`src/rtl/fetch_pkg.sv`:
```
`default_nettype none
// +-----------------------------------------------------------------+
// | fetch_pkg : shared types and constants for the fetch stage      |
// | Rev 1.0                                                         |
// +-----------------------------------------------------------------+
package fetch_pkg;

  typedef enum logic [1:0] {
    S_REQ  = 2'd0,
    S_WAIT = 2'd1,
    S_DROP = 2'd2
  } fetch_state_t;

  localparam int unsigned PC_INCREMENT        = 4;
  localparam int          DEFAULT_INSTR_WIDTH = 32;

endpackage
`default_nettype wire

```
`src/rtl/fetch_queue.sv`:
```
`default_nettype none
// +-----------------------------------------------------------------+
// | fetch_queue : 2-entry FIFO of {instr, pc}; flush beats push     |
// | Rev 1.0                                                         |
// +-----------------------------------------------------------------+
module fetch_queue
  import fetch_pkg::*;
#(
  parameter int BITS_SIZE   = 32,
  parameter int INSTR_WIDTH = DEFAULT_INSTR_WIDTH,
  localparam int ENTRY_W    = INSTR_WIDTH + BITS_SIZE
) (
  input  logic               clk,
  input  logic               rst,
  input  logic               push,
  input  logic [ENTRY_W-1:0] push_data,
  input  logic               pop,
  input  logic               flush,
  output logic [1:0]         count,
  output logic [ENTRY_W-1:0] head
);

  logic [1:0]         count_q, count_d;
  logic [ENTRY_W-1:0] e0_q, e0_d;
  logic [ENTRY_W-1:0] e1_q, e1_d;
  logic               do_pop;

  always_comb begin
    count_d = count_q;
    e0_d    = e0_q;
    e1_d    = e1_q;
    do_pop  = pop && (count_q != 2'd0);
    if (flush) begin
      count_d = 2'd0;
    end else begin
      case ({push, do_pop})
        2'b11: begin
          if (count_q == 2'd1) begin
            e0_d = push_data;
          end else begin
            e0_d = e1_q;
            e1_d = push_data;
          end
        end
        2'b10: begin
          if (count_q == 2'd0) begin
            e0_d    = push_data;
            count_d = 2'd1;
          end else if (count_q == 2'd1) begin
            e1_d    = push_data;
            count_d = 2'd2;
          end
        end
        2'b01: begin
          e0_d    = e1_q;
          count_d = count_q - 2'd1;
        end
        default: ;
      endcase
    end
  end

  always_ff @(posedge clk) begin
    if (rst) begin
      count_q <= 2'd0;
      e0_q    <= '0;
      e1_q    <= '0;
    end else begin
      count_q <= count_d;
      e0_q    <= e0_d;
      e1_q    <= e1_d;
    end
  end

  assign count = count_q;
  assign head  = e0_q;

endmodule
`default_nettype wire

```
`src/rtl/fetch_unit.sv`:
```
`default_nettype none
// +-----------------------------------------------------------------+
// | fetch_unit : single-outstanding instruction fetch with redirect |
// | Rev 1.0                                                         |
// +-----------------------------------------------------------------+
module fetch_unit
  import fetch_pkg::*;
#(
  parameter int BITS_SIZE   = 32,
  parameter int INSTR_WIDTH = DEFAULT_INSTR_WIDTH
) (
  input  logic                   Clk,
  input  logic                   Reset,
  input  logic [BITS_SIZE-1:0]   PCResult,
  output logic [BITS_SIZE-1:0]   PCNext,
  input  logic                   Redirect,
  input  logic [BITS_SIZE-1:0]   RedirectTarget,
  output logic                   IMemReq,
  output logic [BITS_SIZE-1:0]   IMemAddr,
  input  logic                   IMemGnt,
  input  logic                   IMemRValid,
  input  logic [INSTR_WIDTH-1:0] IMemRData,
  output logic                   InstrValid,
  output logic [INSTR_WIDTH-1:0] Instr,
  output logic [BITS_SIZE-1:0]   InstrPC,
  input  logic                   InstrReady
);

  localparam int ENTRY_W = INSTR_WIDTH + BITS_SIZE;

  fetch_state_t         state_q, state_d;
  logic [BITS_SIZE-1:0] pending_pc_q, pending_pc_d;
  logic [1:0]           q_count;
  logic [ENTRY_W-1:0]   q_head;
  logic                 grant;
  logic                 push;
  logic                 pop;
  logic [BITS_SIZE-1:0] redirect_pc;

  always_comb begin
    redirect_pc = RedirectTarget & ~BITS_SIZE'(3);
    IMemReq     = !Reset && !Redirect && (state_q == S_REQ) && (q_count < 2'd2);
    IMemAddr    = PCResult;
    grant       = IMemReq && IMemGnt;
    push        = !Reset && !Redirect && (state_q == S_WAIT) && IMemRValid;
    pop         = InstrValid && InstrReady;

    if (Reset) begin
      PCNext = PCResult;
    end else if (Redirect) begin
      PCNext = redirect_pc;
    end else if (grant) begin
      PCNext = PCResult + BITS_SIZE'(PC_INCREMENT);
    end else begin
      PCNext = PCResult;
    end
  end

  // A response arriving with a redirect closes the outstanding request,
  // so there is nothing left to drop and the FSM returns to S_REQ.
  always_comb begin
    state_d      = state_q;
    pending_pc_d = pending_pc_q;
    case (state_q)
      S_REQ: begin
        if (grant) begin
          state_d      = S_WAIT;
          pending_pc_d = PCResult;
        end
      end
      S_WAIT: begin
        if (IMemRValid) begin
          state_d = S_REQ;
        end else if (Redirect) begin
          state_d = S_DROP;
        end
      end
      S_DROP: begin
        if (IMemRValid) begin
          state_d = S_REQ;
        end
      end
      default: state_d = S_REQ;
    endcase
  end

  always_ff @(posedge Clk) begin
    if (Reset) begin
      state_q      <= S_REQ;
      pending_pc_q <= '0;
    end else begin
      state_q      <= state_d;
      pending_pc_q <= pending_pc_d;
    end
  end

  fetch_queue #(
    .BITS_SIZE   (BITS_SIZE),
    .INSTR_WIDTH (INSTR_WIDTH)
  ) u_queue (
    .clk       (Clk),
    .rst       (Reset),
    .push      (push),
    .push_data ({IMemRData, pending_pc_q}),
    .pop       (pop),
    .flush     (Redirect),
    .count     (q_count),
    .head      (q_head)
  );

  assign InstrValid = (q_count != 2'd0);
  assign Instr      = q_head[ENTRY_W-1:BITS_SIZE];
  assign InstrPC    = q_head[BITS_SIZE-1:0];

endmodule
`default_nettype wire

```
`config.mk`:
```
export PLATFORM = asap7
export DESIGN_NAME = fetch_unit
export DESIGN_NICKNAME = d
export VERILOG_FILES = /design/src/rtl/fetch_pkg.sv /design/src/rtl/fetch_queue.sv /design/src/rtl/fetch_unit.sv
export SDC_FILE = /design/constraint.sdc
export NUM_CORES = 1
export LEC_CHECK = 0
export ABC_AREA = 0
export BUFFER_PORTS_ARGS = -buffer_cell BUFx2_ASAP7_75t_R
export CAP_MARGIN = 25
export CORE_MARGIN = 1.2
export CORE_UTILIZATION = 40
export CORNER = TC
export CTS_CLUSTER_DIAMETER = 5
export DETAILED_ROUTE_END_ITERATION = 8
export PLACE_DENSITY = 0.61
export SLEW_MARGIN = 0
export SYNTH_ARGS = -nofsm -noshare
export SYNTH_HDL_FRONTEND = slang
export SYNTH_HIERARCHICAL = 1
export SYNTH_MINIMUM_KEEP_SIZE = 0
export SYNTH_SLANG_ARGS = --single-unit
```
`constraint.sdc`:
```
# times in ps, capacitances in fF
create_clock -name Clk -period 345 [get_ports Clk]
set_input_delay 17.25 -clock Clk [delete_from_list [all_inputs] [get_ports Clk]]
set_output_delay 17.25 -clock Clk [all_outputs]
set_load 3 [all_outputs]
```
Word-level counts from Yosys, hierarchy flattened --
Index checks and enable logic that the tools add are counted.
Storage, ports and cells: flip-flop bits (word level) 164, bits in latches 0, RAM bits 0, ROM bits 0, input port bits 102, output and inout port bits 130, memories 0
Cells by class: add/sub/neg operators 2, multipliers 0, div/mod/pow operators 0, magnitude comparators 1, equality and inequality tests 13, shift-type cells 0, multiplexer cells 17, bitwise gates (word level) 1, reductions and logical operators 22
Operator list (count):
- two-way mux 64 bit | 4
- case mux 64 bit (3 select lines) | 1
- case mux 64 bit (2 select lines) | 1
- two-way mux 32 bit | 3
- adder 32 x 3 -> 32 bit, second input constant | 1
- two-way mux 2 bit | 6
- logical AND 1 bit | 8
- != test 2 bit, second input constant | 4
- equality test 2 x 1 -> 1 bit, second input constant | 3
- equality test 2 bit, second input constant | 3
- case mux 2 bit (3 select lines) | 1
- AND reduction 3 bit | 2
- nonzero test 2 bit | 3
- zero test 2 bit | 2
- case mux 2 bit (2 select lines) | 1
- AND reduction 2 bit | 2
- AND reduction 4 bit | 1
- != test 3 x 1 -> 1 bit, second input constant | 1
- != test 3 bit, second input constant | 1
- nonzero test 3 bit | 1
- zero test 1 bit | 2
- < comparator 2 bit, second input constant | 1
- != test 2 x 1 -> 1 bit, second input constant | 1
- OR reduction 2 bit | 1
- 2 further kinds | 2

Depth between registers and ports, before layout --
Gate-level depths: netlist of run 1.
word-level depth 8, mapped depth 11, gate-level depth less buffers 7

Cells and area by module --
Netlist of run 1, hierarchy kept.
Modules (own cells, without submodules):
- fetch_queue | instances 1, cells each 826, area each 105.136 sq um
- fetch_unit | instances 1, cells each 393, area each 43.696 sq um

Worst setup path after synthesis of run 1 --
No wires, ideal clock.
path kind flip-flop to flip-flop, from register u_queue.count_q[1], in the netlist u_queue/count[1], to register u_queue.e0_q[0], in the netlist u_queue/head[0], library setup time 20.6 ps, arrival time 310.3 ps, required time 324.4 ps, slack 14.1 ps, cell stages (with the launch flop) 11, clock period less this slack 330.9 ps, path through DFFHQNx1 -> BUFx6f -> INVx2 -> OR2x2 -> AND2x2 -> BUFx6f -> AO21x2 -> AO22x2 -> BUFx6f -> OA211x2 -> AOI221x1
On the way: longest elaborated chain between the ends 6, elaborated cells between the ends (all ways) 13
Ends and longest elaborated chain:
- start, declared | RTL line fetch_queue.sv:23 | logic [1:0] count_q, count_d;
- start signal, assigned | RTL line fetch_queue.sv:69 | count_q <= count_d;
- nonzero test 2 bit * | RTL line fetch_unit.sv:111 | assign InstrValid = (q_count != 2'd0);
- via InstrValid | RTL line fetch_unit.sv:23 | output logic InstrValid,
- logical AND 1 bit * | RTL line fetch_unit.sv:46 | pop = InstrValid && InstrReady;
- via pop | RTL line fetch_unit.sv:37 | logic pop;
- logical AND 1 bit * | RTL line fetch_queue.sv:32 | do_pop = pop && (count_q != 2'd0);
- equality test 2 bit or equality test 2 x 1 -> 1 bit (tied branches) | RTL line fetch_queue.sv:36 | case ({push, do_pop})
- != test 2 x 1 -> 1 bit (no line) or nonzero test 3 bit (tied branches)
- AND reduction 3 bit (no line)
- end signal, assigned | RTL line fetch_queue.sv:66 | e0_q <= '0;
- end signal, assigned | RTL line fetch_queue.sv:70 | e0_q <= e0_d;
- end, declared | RTL line fetch_queue.sv:24 | logic [ENTRY_W-1:0] e0_q, e0_d;
The timed path passes the listed nets; every way through them passes the cells marked *. A chain may end at the register's enable or synchronous reset.

Worst setup path in the final report of run 1 --
from register u_queue.count_q[1], in the netlist u_queue/count[1], to output port PCNext[23]
On the way: longest elaborated chain between the ends 6
Ends and longest elaborated chain:
- < comparator 2 bit | RTL line fetch_unit.sv:42 | IMemReq = !Reset && !Redirect && (state_q == S_REQ) && (q_count < 2'd2);
- logical AND 1 bit | RTL line fetch_unit.sv:42
- logical AND 1 bit | RTL line fetch_unit.sv:44 | grant = IMemReq && IMemGnt;
- two-way mux 32 bit | RTL line fetch_unit.sv:52 | end else if (grant) begin
- two-way mux 32 bit | RTL line fetch_unit.sv:50 | end else if (Redirect) begin
- two-way mux 32 bit | RTL line fetch_unit.sv:48 | if (Reset) begin
- end, declared | RTL line fetch_unit.sv:15 | output logic [BITS_SIZE-1:0] PCNext,
Every way passes these cells.

==> run summary, run 1 <==
The setup check on the worst reg-to-reg path leaves a slack of 2 ps. After synthesis, the cell types taking the most area are DFFHQNx1 32%, OA211x2 13%, AOI221x1 8.8%, INVx1 5.8%, BUFx2 5.4%. The mapped cell area came out at 149 µm². The number of maximum-capacitance violations came out at 0. The final routed DRC violation total is 0. The cell area reported after detailed placement came out at 161 µm². Clock skew on the completed layout was measured at 7.53 ps. The worst hold slack after final layout is 0.893 ps. The number of hold-slack violations in the final timing report came to 0. For this configuration, the core starts out at a cell density of 0.410.

Of the post-synthesis cell area, the dominant cell type holds 0.321. Clock latency on the worst-skew pair, taken at its later pin, is 88 ps. The power density over cell area came out at 7390 nW/µm².

The flow ran to the end, but the final reports show violations. The vias per cell came out at 7.43. Synthesis produced a netlist with a net count of 1,321. The number of I/O pins came out at 232.

The number of clock sinks came out at 164. Once layout is done, the placed cells without fillers occupy 181 µm². The placeable core region came out at 363 µm². The detailed-routing iteration count for the pre-antenna-repair pass came out at 4. In the final layout, the share of cells above drive strength 1 is 0.534. The final wirelength came out at 4060 µm.

The post-detailed-route count of antenna-violating nets is 0. The net count reported at finish is 1,592. Setup repair after global routing could not meet its margin everywhere. The count of state elements after synthesis came out at 164. The die area is 470 µm².

The dominant cell type by area after synthesis is DFFHQNx1. The sequential element share of the synthesized area came out at 0.321. At the worst endpoint, the arrival time is 371 ps. Total power for the finished layout comes to 0.00134 W. Across every metal layer, demand over resource in global routing totals 0.0968.

Clock tree synthesis inserted a total of 17 buffers. The transition time at the pin with the least slew margin came out at 220 ps. The first routing iteration left 219 violations. The largest fanout on the critical path is 6.

The number of rows created at floorplan came out at 70. In the synthesized netlist, the number of instances is 1,219. The clock edge transition at the registers on the reported setup and hold paths is 18 ps.

The area added between synthesis and finish is 21.9%. The type of element launching the critical path is a register. The estimated wirelength of the detail-placed design is 2490 µm.

Entering global routing, the biggest net connects 91 pins. The floorplan step set the die height to 21.7 µm. The final-report max-slew violation count came out at 0. Prior to clock tree synthesis, the placed netlist has a worst setup slack of 0.453 ps.

Derived from the worst setup path, the maximum achievable clock frequency is 2570 MHz. Excluding fillers, the count of instances in the completed layout stands at 1,643. At the end of routability-driven placement, the weighted congestion stood at 0.540. The final worst slack is -43.5 ps. The via count of the routed design came out at 12,200. In this run the horizontal extent of the chip is 21.7 µm. The worst slew slack as a fraction of its limit is 0.312. The Yosys warning count is 33.

Setup violations remaining at the end of the flow were counted as 29. STA classifies the critical path endpoint as an output port. For this run the aggregate overflow at the end of global routing stands at 0. The maximum root-to-sink buffer count is 2.

The wire length of the first global-routing pass is 5970 µm. In this run the worst hold path is classified as in2reg. Across the VDD grid, the largest voltage drop is 0.00395 V. The number of placed instances, taps included, is 1,480. The period utilization came out at 1.13. Counting distinct cell types in the post-synthesis netlist gives 42. Dividing the detail-routed wire length by the instance count gives 2.47 µm. After layout, the minimum clock period comes to 388 ps. The tree is rooted in a BUFx4. The worst setup path is of the reg2out kind. The static leakage power came out at 181 nW.

The average size of a mapped cell is 0.122 µm². The final reports fail on negative setup slack. STA puts the critical path data required time at 328 ps. The level count of the clock H-tree is 4. The TritonCTS clock tree is built. The antenna diode count came out at 0.

The number of global-route vias before repair is 11,000. The count of buffers inserted at the top-level ports came out at 229.
path summary, 6_finish.rpt:
kind                                                     from                            end  depth (start not counted)
worst max-delay path            u_queue/count[1]$_SDFFE_PP0P_                     PCNext[23]                          9
worst min-delay path                                 Redirect  u_queue/count[0]$_SDFFE_PP0P_                          4
worst max register to register  u_queue/count[1]$_SDFFE_PP0P_  u_queue/head[36]$_SDFFE_PP0P_                         10
worst min register to register  u_queue/head[22]$_SDFFE_PP0P_  u_queue/head[22]$_SDFFE_PP0P_                          1
Yosys cell counts (all sizes together):
| master | instances |
|---|---|
| AND2 | 80 |
| AND3 | 13 |
| AND4 | 37 |
| AND5 | 9 |
| AO21 | 74 |
| AO211 | 1 |
| AO22 | 14 |
| AO222 | 3 |
| AO32 | 4 |
| AOI21 | 2 |
| AOI211 | 13 |
| AOI22 | 7 |
| AOI221 | 64 |
| BUF | 142 |
| DFFHQN | 164 |
| INV | 200 |
| NAND2 | 24 |
| NOR2 | 70 |
| NOR3 | 3 |
| OA21 | 16 |
| OA211 | 161 |
| OA22 | 5 |
| OA31 | 1 |
| OAI21 | 5 |
| OR2 | 81 |
| OR3 | 19 |
| OR4 | 2 |
| XNOR2 | 2 |
| XOR2 | 3 |
routing by layer:
layer | wire, µm | GRT usage | vias up | share of wire
M6 | 0 | 0 | 0 | 0
M4 | 430 | 0.0407 | 84 | 0.11
M1 | - | - | 4727 | -
M3 | 1890 | 0.186 | 749 | 0.47
M2 | 1670 | 0.227 | 6650 | 0.41
M7 | 0 | 0 | - | 0
M5 | 72 | 0.0176 | 0 | 0.018
worst max-delay path: stages, from the launching register on:
cell	delay, ps
DFFHQNx1	59
INVx2	12
INVx2	12
AND5x2	44
BUFx6f	25
AND5x2	46
BUFx3	25
AOI22x1	10
OA22x2	30
BUFx6f	19
power breakdown:
part | internal, W | total [W] | switching [W]
Combinational | 0.0000944 | 0.000202 | 0.000107
Clock | 0.000300 | 0.000565 | 0.000265
Sequential | 0.000571 | 0.000574 | 0.00000247
Total | 0.000966 | 0.00134 | 0.000375
cells by family (layout without fill, tap and decap cells):
logic type / count (synthesis) / after routing / synth area share
AO/OA/AOI/OAI: 370 / 370 / 0.323
buffers and inverters: 342 / 625 / 0.139
AND/OR/NAND/NOR: 338 / 339 / 0.211
flip-flops: 164 / 164 / 0.321
XOR/XNOR: 5 / 5 / 0.00549
state kept, by name, summed over array words and instances, names as in the netlist:
register and flops:
u_queue/e1_q 64, u_queue/head 64, pending_pc_q 32, state_q 2
u_queue/count 2
cells in the final DEF, fill, tap and decap left out, types with 44 or more instances in the layout:
| master | netlist | routed |
|---|---|---|
| AOI221x1 | 64 | 64 |
| DFFHQNx1 | 164 | 164 |
| BUFx3 | 11 | 44 |
| OA211x2 | 161 | 161 |
| AND2x2 | 79 | 76 |
| BUFx2 | 111 | 310 |
| AO21x1 | 73 | 72 |
| NOR2x1 | 69 | 68 |
| OR2x2 | 81 | 81 |
| INVx1 | 199 | 195 |
cell type report:
class,count,area (µm²)
clock buffer,20,4.45
clock inverter,12,2.55
fill,1920,182
inverter,200,8.82
multi-input combinational,714,81.1
sequential,164,47.8
tap,140,4.08
timing repair buffer,393,32.5
repair_timing:
action	4_1_cts	5_1_grt
setup buffers	6	16
hold endpoints to repair	92	2
resized for setup	43	32
gates cloned	0	7
hold buffers	103	2
pin swaps	18	8
setup endpoints to repair	61	157
per-stage QoR:
step | setup TNS [ps] | utilization
finish | -860 | 0.499
global route | -1404 | 0.499
CTS | -858 | 0.490
detailed placement | 0 | 0.444
global placement | 0 | 0.444
floorplan | 0 | -
No activity file was read; power rests on OpenSTA's default activity.
==> run 2: changes to the inputs <==
- PLACE_DENSITY: 0.61 -> 0.62
- SYNTH_HIERARCHICAL: 1 -> unset
- SYNTH_MINIMUM_KEEP_SIZE: 0 -> unset
==> run 2 against run 1 <==
- the run still ends with negative setup slack unresolved
- hold slack better by 2.9 ps
- synthesized cell count up 0.57%
- worst setup slack worse by 6.4 ps
- count of clock-buffer cells in the layout up 3
- routed wire length up 6.0%
- largest cell class unchanged
- global-route usage up 1.1 points
- clock power up 4.1%
==> run summary, run 2 <==
The count of buffers inserted at the top-level ports came out at 229 (unchanged). The sequential element share of the synthesized area came to 0.323 (+0.00209). The worst clock skew on the final layout is 5.78 ps (-1.74 ps). The estimated wirelength of the detail-placed design came to 2670 µm (+7.3%). The checks that failed: negative setup slack.

The static leakage power is 189 nW (+4.1%). In the synthesized netlist, the cells that appear most often are 164 x DFFHQNx1, 135 x INVx1, 134 x AO21x1, 134 x BUFx2, 110 x OA211x2. The register-to-register path setup slack is 17 ps (+15 ps). The cell at the root of the clock tree is BUFx4. The antenna diode count is 0 (unchanged). The worst hold path cell count came out at 5 (+1). The pin count of the biggest net entering global routing is 75 (-18%). The maximum root-to-sink buffer count is 2 (unchanged). The critical path data arrival time came out at 378 ps (+6 ps). The TritonCTS clock tree is built.

The sequential cell area is 47.8 µm² (about the same). The worst slew slack as a fraction of its limit came out at 0.485 (+0.173). The source of the worst register-to-register timing path is state_q[1]$_SDFFE_PP0P_.

The number of I/O pins came out at 232 (unchanged). The largest fanout on the critical path is 8 (+2). Setup repair after global routing could not meet its margin everywhere.

The share of the core filled with cells in the final layout is 0.509 (+0.00945). The initial standard-cell utilization of the core was 0.408 (-0.00150). DFFHQNx1 takes more of the synthesized area than any other cell.

The initial DRC count was 452 (+110%). The number of maximum-capacitance violations came out at 0 (unchanged). The net count of the mapped netlist was 1,328 (+0.53%). The flow ran to the end, but the final reports show violations. The final worst slack is -49.8 ps (-6.38 ps).

The final-report max-slew violation count is 0 (unchanged). The floorplan die width came out at 21.6 µm (-0.29%). The average wire length per cell after detail routing is 2.52 µm (+1.8%). The average size of a mapped cell came to 0.121 µm² (-1.2%). The die area came to 468 µm² (-0.58%). The number of clock sinks is 164 (unchanged). The transition time at the pin with the least slew margin is 165 ps (-55.4 ps). The clock edge transition at the registers on the reported setup and hold paths came out at 17 ps (about the same). The net count reported at finish is 1,660 (+4.3%). The Yosys warning count came out at 1 (-97%). The post-detailed-route count of antenna-violating nets is 0 (unchanged). The worst setup path is of the reg2out kind.

The wire length of the first global-routing pass came out at 6470 µm (+8.3%). The final wirelength was 4300 µm (+6.0%). The fraction of synthesis flops using an asynchronous set or reset pin came out at 0 (unchanged).

The overall power was 0.00138 W (+3.2%). The worst vdd rail ir drop is 0.00383 V (-3.0%). The minimum period implied by the final worst setup slack is 395 ps (+6.38 ps). The overall fraction of global-route tracks in use came out at 0.108 (+0.0109).

The height of the die was 21.6 µm (-0.29%). The final routed DRC violation total came out at 0 (unchanged). By area the synthesized netlist is led by DFFHQNx1 32%, OA211x2 8.7%, AO21x1 7.9%, BUFx2 6.6%, NAND2x1 4.9%. The area added between synthesis and finish is 24.6%.

The number of clock buffers inserted by TritonCTS came out at 17 (unchanged). The clock latency at the later pin of the worst-skew pair came out at 87 ps (about the same). The level count of the clock H-tree is 4 (unchanged).

The worst hold path begins at IMemRValid. DFFHQNx1 is the most common cell in the netlist. The maximum frequency from static timing analysis came out at 2530 MHz (-1.6%). The count of fill cells added during filler insertion was 1,967 (+2.4%). The number of cells produced by synthesis came out at 1,226 (+0.57%). The number of hold-slack violations in the final timing report came out at 0 (unchanged). STA classifies the critical path startpoint as a register.

The number of global-route vias before repair came to 12,100 (+9.8%). Among all flip-flop cells after synthesis, the most frequent one is DFFHQNx1. The depth of the worst register-to-register path came out at 8 (-2). STA classifies the critical path endpoint as an output port.

The placeable core region came out at 362 µm² (-0.28%). The global route total overflow was 0 (unchanged). In this run the worst hold path is classified as in2reg. The period utilization came out at 1.14 (+0.0185). The distinct cell type count after synthesis is 32 (-24%). The layout cell share with drive strength beyond 1 was 0.495 (-0.0394). The path with the worst hold slack has its endpoint at state_q[0]$_SDFFE_PP0P_. The worst flop-to-flop path endpoint is u_queue.e1_q[63]$_SDFFE_PP0P_. The via count of the routed design came out at 13,400 (+9.6%).

The power density over cell area is 7510 nW/µm² (+1.6%). The worst endpoint required time is 328 ps (about the same). The final setup violation count is 28 (-3.4%). The final RePlAce weighted congestion came out at 0.557 (+3.1%). The count of state elements after synthesis is 164 (unchanged). The vias per cell is 7.83 (+5.3%).

The area of the multi-input gates came out at 83.3 µm² (+2.7%). The detailed-routing iteration count for the pre-antenna-repair pass is 4 (unchanged). The library cell used most frequently in the layout, excluding fill and tap cells, is BUFx2. The number of rows created at floorplan is 70 (unchanged).

The area share of the leading cell type in the synthesized netlist came out at 0.323 (+0.00209). Leaving out fill and tap cells, the most frequent cells in the layout are 393 x BUFx2, 163 x DFFHQNx1, 134 x AO21x1, 132 x INVx1, 110 x OA211x2. The mapped cell area is 148 µm² (-0.65%).
[run 2: timing repair]
| action | in CTS | in global routing |
|---|---|---|
| pin swaps | 11 | 3 |
| setup buffers | 6 | 1 |
| endpoints found under the hold margin | 109 | 15 |
| endpoints found under the setup margin | 31 | 71 |
| gates cloned | 2 | 1 |
| hold buffers | 167 | 15 |
| resized for setup | 39 | 6 |
[run 2: cells by family after synthesis]
family,share of synthesized area
DFF,0.323
and+or+nand+nor,0.181
buffers and inverters,0.117
xor gates and xnor gates,0.00542
AOI/OAI and AO/OA,0.373
[run 2: per-stage QoR]
| stage | instance area, µm² | hold slack, ps | setup TNS [ps] | instances | setup slack, ps |
|---|---|---|---|---|---|
| finish | 184 | 3.79 | -966 | 1710 | -49.8 |
| global route | 184 | 0.0625 | -1267 | 1710 | -60.5 |
| CTS | 183 | 0.298 | -982 | 1693 | -49.6 |
| detailed placement | 162 | 45.7 | 0 | 1487 | 15.1 |
| global placement | 162 | 45.6 | 0 | 1487 | 15.0 |
| floorplan | 148 | 24.8 | 0 | 1226 | 38.4 |
[run 2: layout make-up]
class / instances / share of cell area
Inverter: 135 / 0.0324
Timing Repair Buffer: 463 / 0.198
Clock buffer: 23 / 0.0295
Clock inverter: 8 / 0.00680
Tap cell: 140 / 0.0222
Sequential cell: 164 / 0.260
Multi-Input combinational cell: 777 / 0.452
[run 2: critical path: stages (launching register included)]
cell	delay, ps
DFFHQNx2	58
AND4x2	48
AND4x1	42
BUFx3	29
AND4x1	34
XOR2x2	28
AO221x1	29
BUFx3	23
[run 2: power breakdown]
group | internal, W | leakage, nW | switching (W)
combinational | 0.000106 | 143 | 0.000105
sequential | 0.000575 | 36.1 | 0.00000987
clock | 0.000350 | 9.37 | 0.000238
[run 2: worst max path at each step]
| stage | slack, ps | end | from |
|---|---|---|---|
| 6_report | -50 | PCNext[29] | u_queue.count[1]$_SDFFE_PP0P_ |
| 5_1_grt | -60 | PCNext[29] | u_queue.count[1]$_SDFFE_PP0P_ |
| 4_1_cts | -50 | PCNext[29] | u_queue.count[1]$_SDFFE_PP0P_ |
| 3_5_place_dp | 15 | PCNext[29] | u_queue.count[1]$_SDFFE_PP0P_ |
| 3_3_place_gp | 15 | PCNext[29] | u_queue.count[1]$_SDFFE_PP0P_ |
| 2_1_floorplan | 38 | PCNext[30] | u_queue.count[1]$_SDFFE_PP0P_ |
[run 2: layer usage]
| metal | up-vias | wire length [µm] | track usage |
|---|---|---|---|
| M7 | - | 0 | 0 |
| M6 | 0 | 1 | 0 |
| M5 | 2 | 99 | 0.0197 |
| M4 | 123 | 623 | 0.0475 |
| M3 | 1060 | 1990 | 0.208 |
| M2 | 7142 | 1590 | 0.250 |
| M1 | 5059 | - | - |
==> run 3: changes to the inputs <==
- RECOVER_POWER: unset -> 100
==> run 3 against run 2 <==
- the run still ends with negative setup slack unresolved
- sequential power hardly changed
- power about the same
- maximum frequency is essentially flat
- global-route usage unchanged
- largest cell class unchanged
==> run summary, run 3 (synthesis results as in run 2) <==
The run finished, with violations left. The checks that failed: negative setup slack. The critical path's top delay family is simple AND/OR/NAND/NOR gates. Setup repair after global routing could not meet its margin everywhere. The critical path is of the reg2out type. The share of the core filled with cells in the final layout was 0.508 (about the same). The depth of the worst register-to-register path is 8 (unchanged). The count of fill cells added during filler insertion came to 1,969 (+0.10%).

The vias per cell is 7.83 (about the same). The worst slew slack as a fraction of its limit came out at 0.485 (unchanged). The worst hold path cell count came out at 5 (unchanged). The critical path data arrival time came out at 378 ps (about the same). The wire length on M4 is 622 µm (-0.16%).

In the layout the commonest cells are 395 x BUFx2, 163 x DFFHQNx1, 134 x AO21x1, 133 x INVx1, 110 x OA211x2. The final standard cell area without fillers was 184 µm² (about the same). The most common cell after layout, fill and taps aside is BUFx2. The final wirelength came to 4300 µm (unchanged). The maximum root-to-sink buffer count came out at 2 (unchanged). The antenna diode count is 0 (unchanged). The placeable core region is 362 µm² (unchanged).

The worst clock skew on the final layout is 5.78 ps (unchanged). The initial DRC count came to 454 (+0.44%). The number of hold-slack violations in the final timing report came out at 0 (unchanged).

The power density over cell area came out at 7510 nW/µm² (about the same). The final routed DRC violation total is 0 (unchanged). The maximum frequency from static timing analysis came to 2530 MHz (about the same). The transition time at the pin with the least slew margin is 165 ps (unchanged). The detailed-routing iteration count for the pre-antenna-repair pass came out at 4 (unchanged). The area added between synthesis and finish came out at 24.6% (about the same).

The worst vdd rail ir drop came out at 0.00383 V (about the same). The number of rows created at floorplan came to 70 (unchanged). The layout cell share with drive strength beyond 1 came out at 0.494 (-0.000637).

The worst hold slack after final layout is 3.79 ps (+0.00469 ps). The net count reported at finish is 1,660 (unchanged). The wire length on M3 is 1990 µm (unchanged). The clock latency at the later pin of the worst-skew pair is 87 ps (about the same). The count of buffers inserted at the top-level ports came out at 229 (unchanged). The standard cell with the maximum stage delay on the critical path is DFFHQNx2.

The pin count of the biggest net entering global routing was 75 (unchanged). The tightest min-delay check is of the in2reg type. The register-to-register path setup slack is 17 ps (about the same). The global route total overflow came out at 0 (unchanged). The number of stages on the worst setup path was 7 (unchanged). The number of global-route vias before repair is 12,100 (unchanged). The period utilization is 1.14 (about the same). The worst endpoint required time came to 328 ps (about the same).

The final worst slack is -50.0 ps (-0.136 ps). The number of maximum-capacitance violations is 0 (unchanged). The endpoint kind of the worst setup timing path is an output port. The number of placed cells counting well taps is 1,487 (unchanged).

The area of the multi-input gates is 83.3 µm² (unchanged). The number of buffer and inverter instances along the worst setup path is 2 (unchanged). The number of clock buffers inserted by TritonCTS came out at 17 (unchanged). The die area is 468 µm² (unchanged).

The static leakage power is 189 nW (about the same). The final RePlAce weighted congestion is 0.557 (unchanged). The clock edge transition at the registers on the reported setup and hold paths came to 17 ps (about the same). The number of clock sinks came out at 164 (unchanged). The overall fraction of global-route tracks in use came to 0.108 (unchanged).

The final-report max-slew violation count came out at 0 (unchanged). The height of the die came out at 21.6 µm (unchanged). TritonCTS built the clock tree. The cell area reported after detailed placement came out at 162 µm² (unchanged).

STA classifies the critical path startpoint as a register. The overall power came out at 0.00138 W (about the same). The number of I/O pins came to 232 (unchanged). The critical path goes through AND4x2, AND4x1, BUFx3, AND4x1, XOR2x2, AO221x1, BUFx3. The via count of the routed design came out at 13,400 (+0.0075%).

The initial standard-cell utilization of the core came out at 0.408 (unchanged). The largest fanout on the critical path is 8 (unchanged). The post-route M2 wirelength came out at 1590 µm (about the same).

The estimated wirelength of the detail-placed design is 2670 µm (unchanged). The average wire length per cell after detail routing came out at 2.52 µm (unchanged). The post-detailed-route count of antenna-violating nets came out at 0 (unchanged). The floorplan die width is 21.6 µm (unchanged). The sequential cell area came out at 47.8 µm² (unchanged). The cell at the root of the clock tree is BUFx4. The final setup violation count came to 28 (unchanged). The minimum period implied by the final worst setup slack is 395 ps (+0.136 ps). The wire length of the first global-routing pass is 6470 µm (unchanged). The non-filler instance count after layout is 1,710 (unchanged). The level count of the clock H-tree is 4 (unchanged). The delay of the slowest critical-path stage is 58 ps (about the same).
run 3: cell count changes in the layout (fill, tap and decap cells not counted):
| cell | delta |
|---|---|
| BUFx3 | -1 |
| INVx2 | -1 |
| BUFx4 | -1 |
| INVx1 | +1 |
| BUFx2 | +2 |
run 3: final cells by class:
cell class,instances,share of cell area
timing repair buffer,463,0.198
clock buffer,23,0.0295
multi-input combinational,777,0.452
tap,140,0.0222
clock inverter,8,0.00681
sequential,164,0.260
inverter,135,0.0323
run 3: through the flow:
step | setup TNS (ps) | worst slack [ps]
after floorplan | 0 | 38.4
after global placement | 0 | 15.0
after detailed placement | 0 | 15.1
after CTS | -982 | -49.6
after global routing | -1271 | -60.5
final | -973 | -50.0
run 3: final timing paths:
kind	startpoint	endpoint
worst max register to register	state_q[1]$_SDFFE_PP0P_	u_queue.e1_q[63]$_SDFFE_PP0P_
worst max-delay path	u_queue.count[1]$_SDFFE_PP0P_	PCNext[29]
worst min-delay path	IMemRValid	state_q[0]$_SDFFE_PP0P_
worst min register to register	pending_pc_q[5]$_SDFFE_PP0P_	u_queue.e1_q[5]$_SDFFE_PP0P_
run 3: timing repair:
action | in CTS | in global routing
pin swaps | 11 | 3
hold endpoints to repair | 109 | 15
setup buffers | 6 | 1
hold buffers | 167 | 15
resized for setup | 39 | 6
setup endpoints to repair | 31 | 71
gates cloned | 2 | 1
run 3: power by group:
| part | internal [W] | switching [W] |
|---|---|---|
| combinational | 0.000106 | 0.000105 |
| sequential | 0.000575 | 0.00000987 |
| clock | 0.000350 | 0.000238 |
run 3: worst reg2reg max path: cells and delay by family (launching register included):
family          cells  stage delay, ps
compound gates      2              68
buf+inv             5             129
flops               1              55
simple gates        1              63
run 3: metal layers:
layer  global-route usage  share of wire  vias to the layer above
M1                      -              -                     5059
M2                  0.250           0.37                     7141
M3                  0.208           0.46                     1060
M4                 0.0475           0.14                      125
M5                 0.0197          0.023                        2
M6                      0        0.00023                        0
M7                      0              0                        -
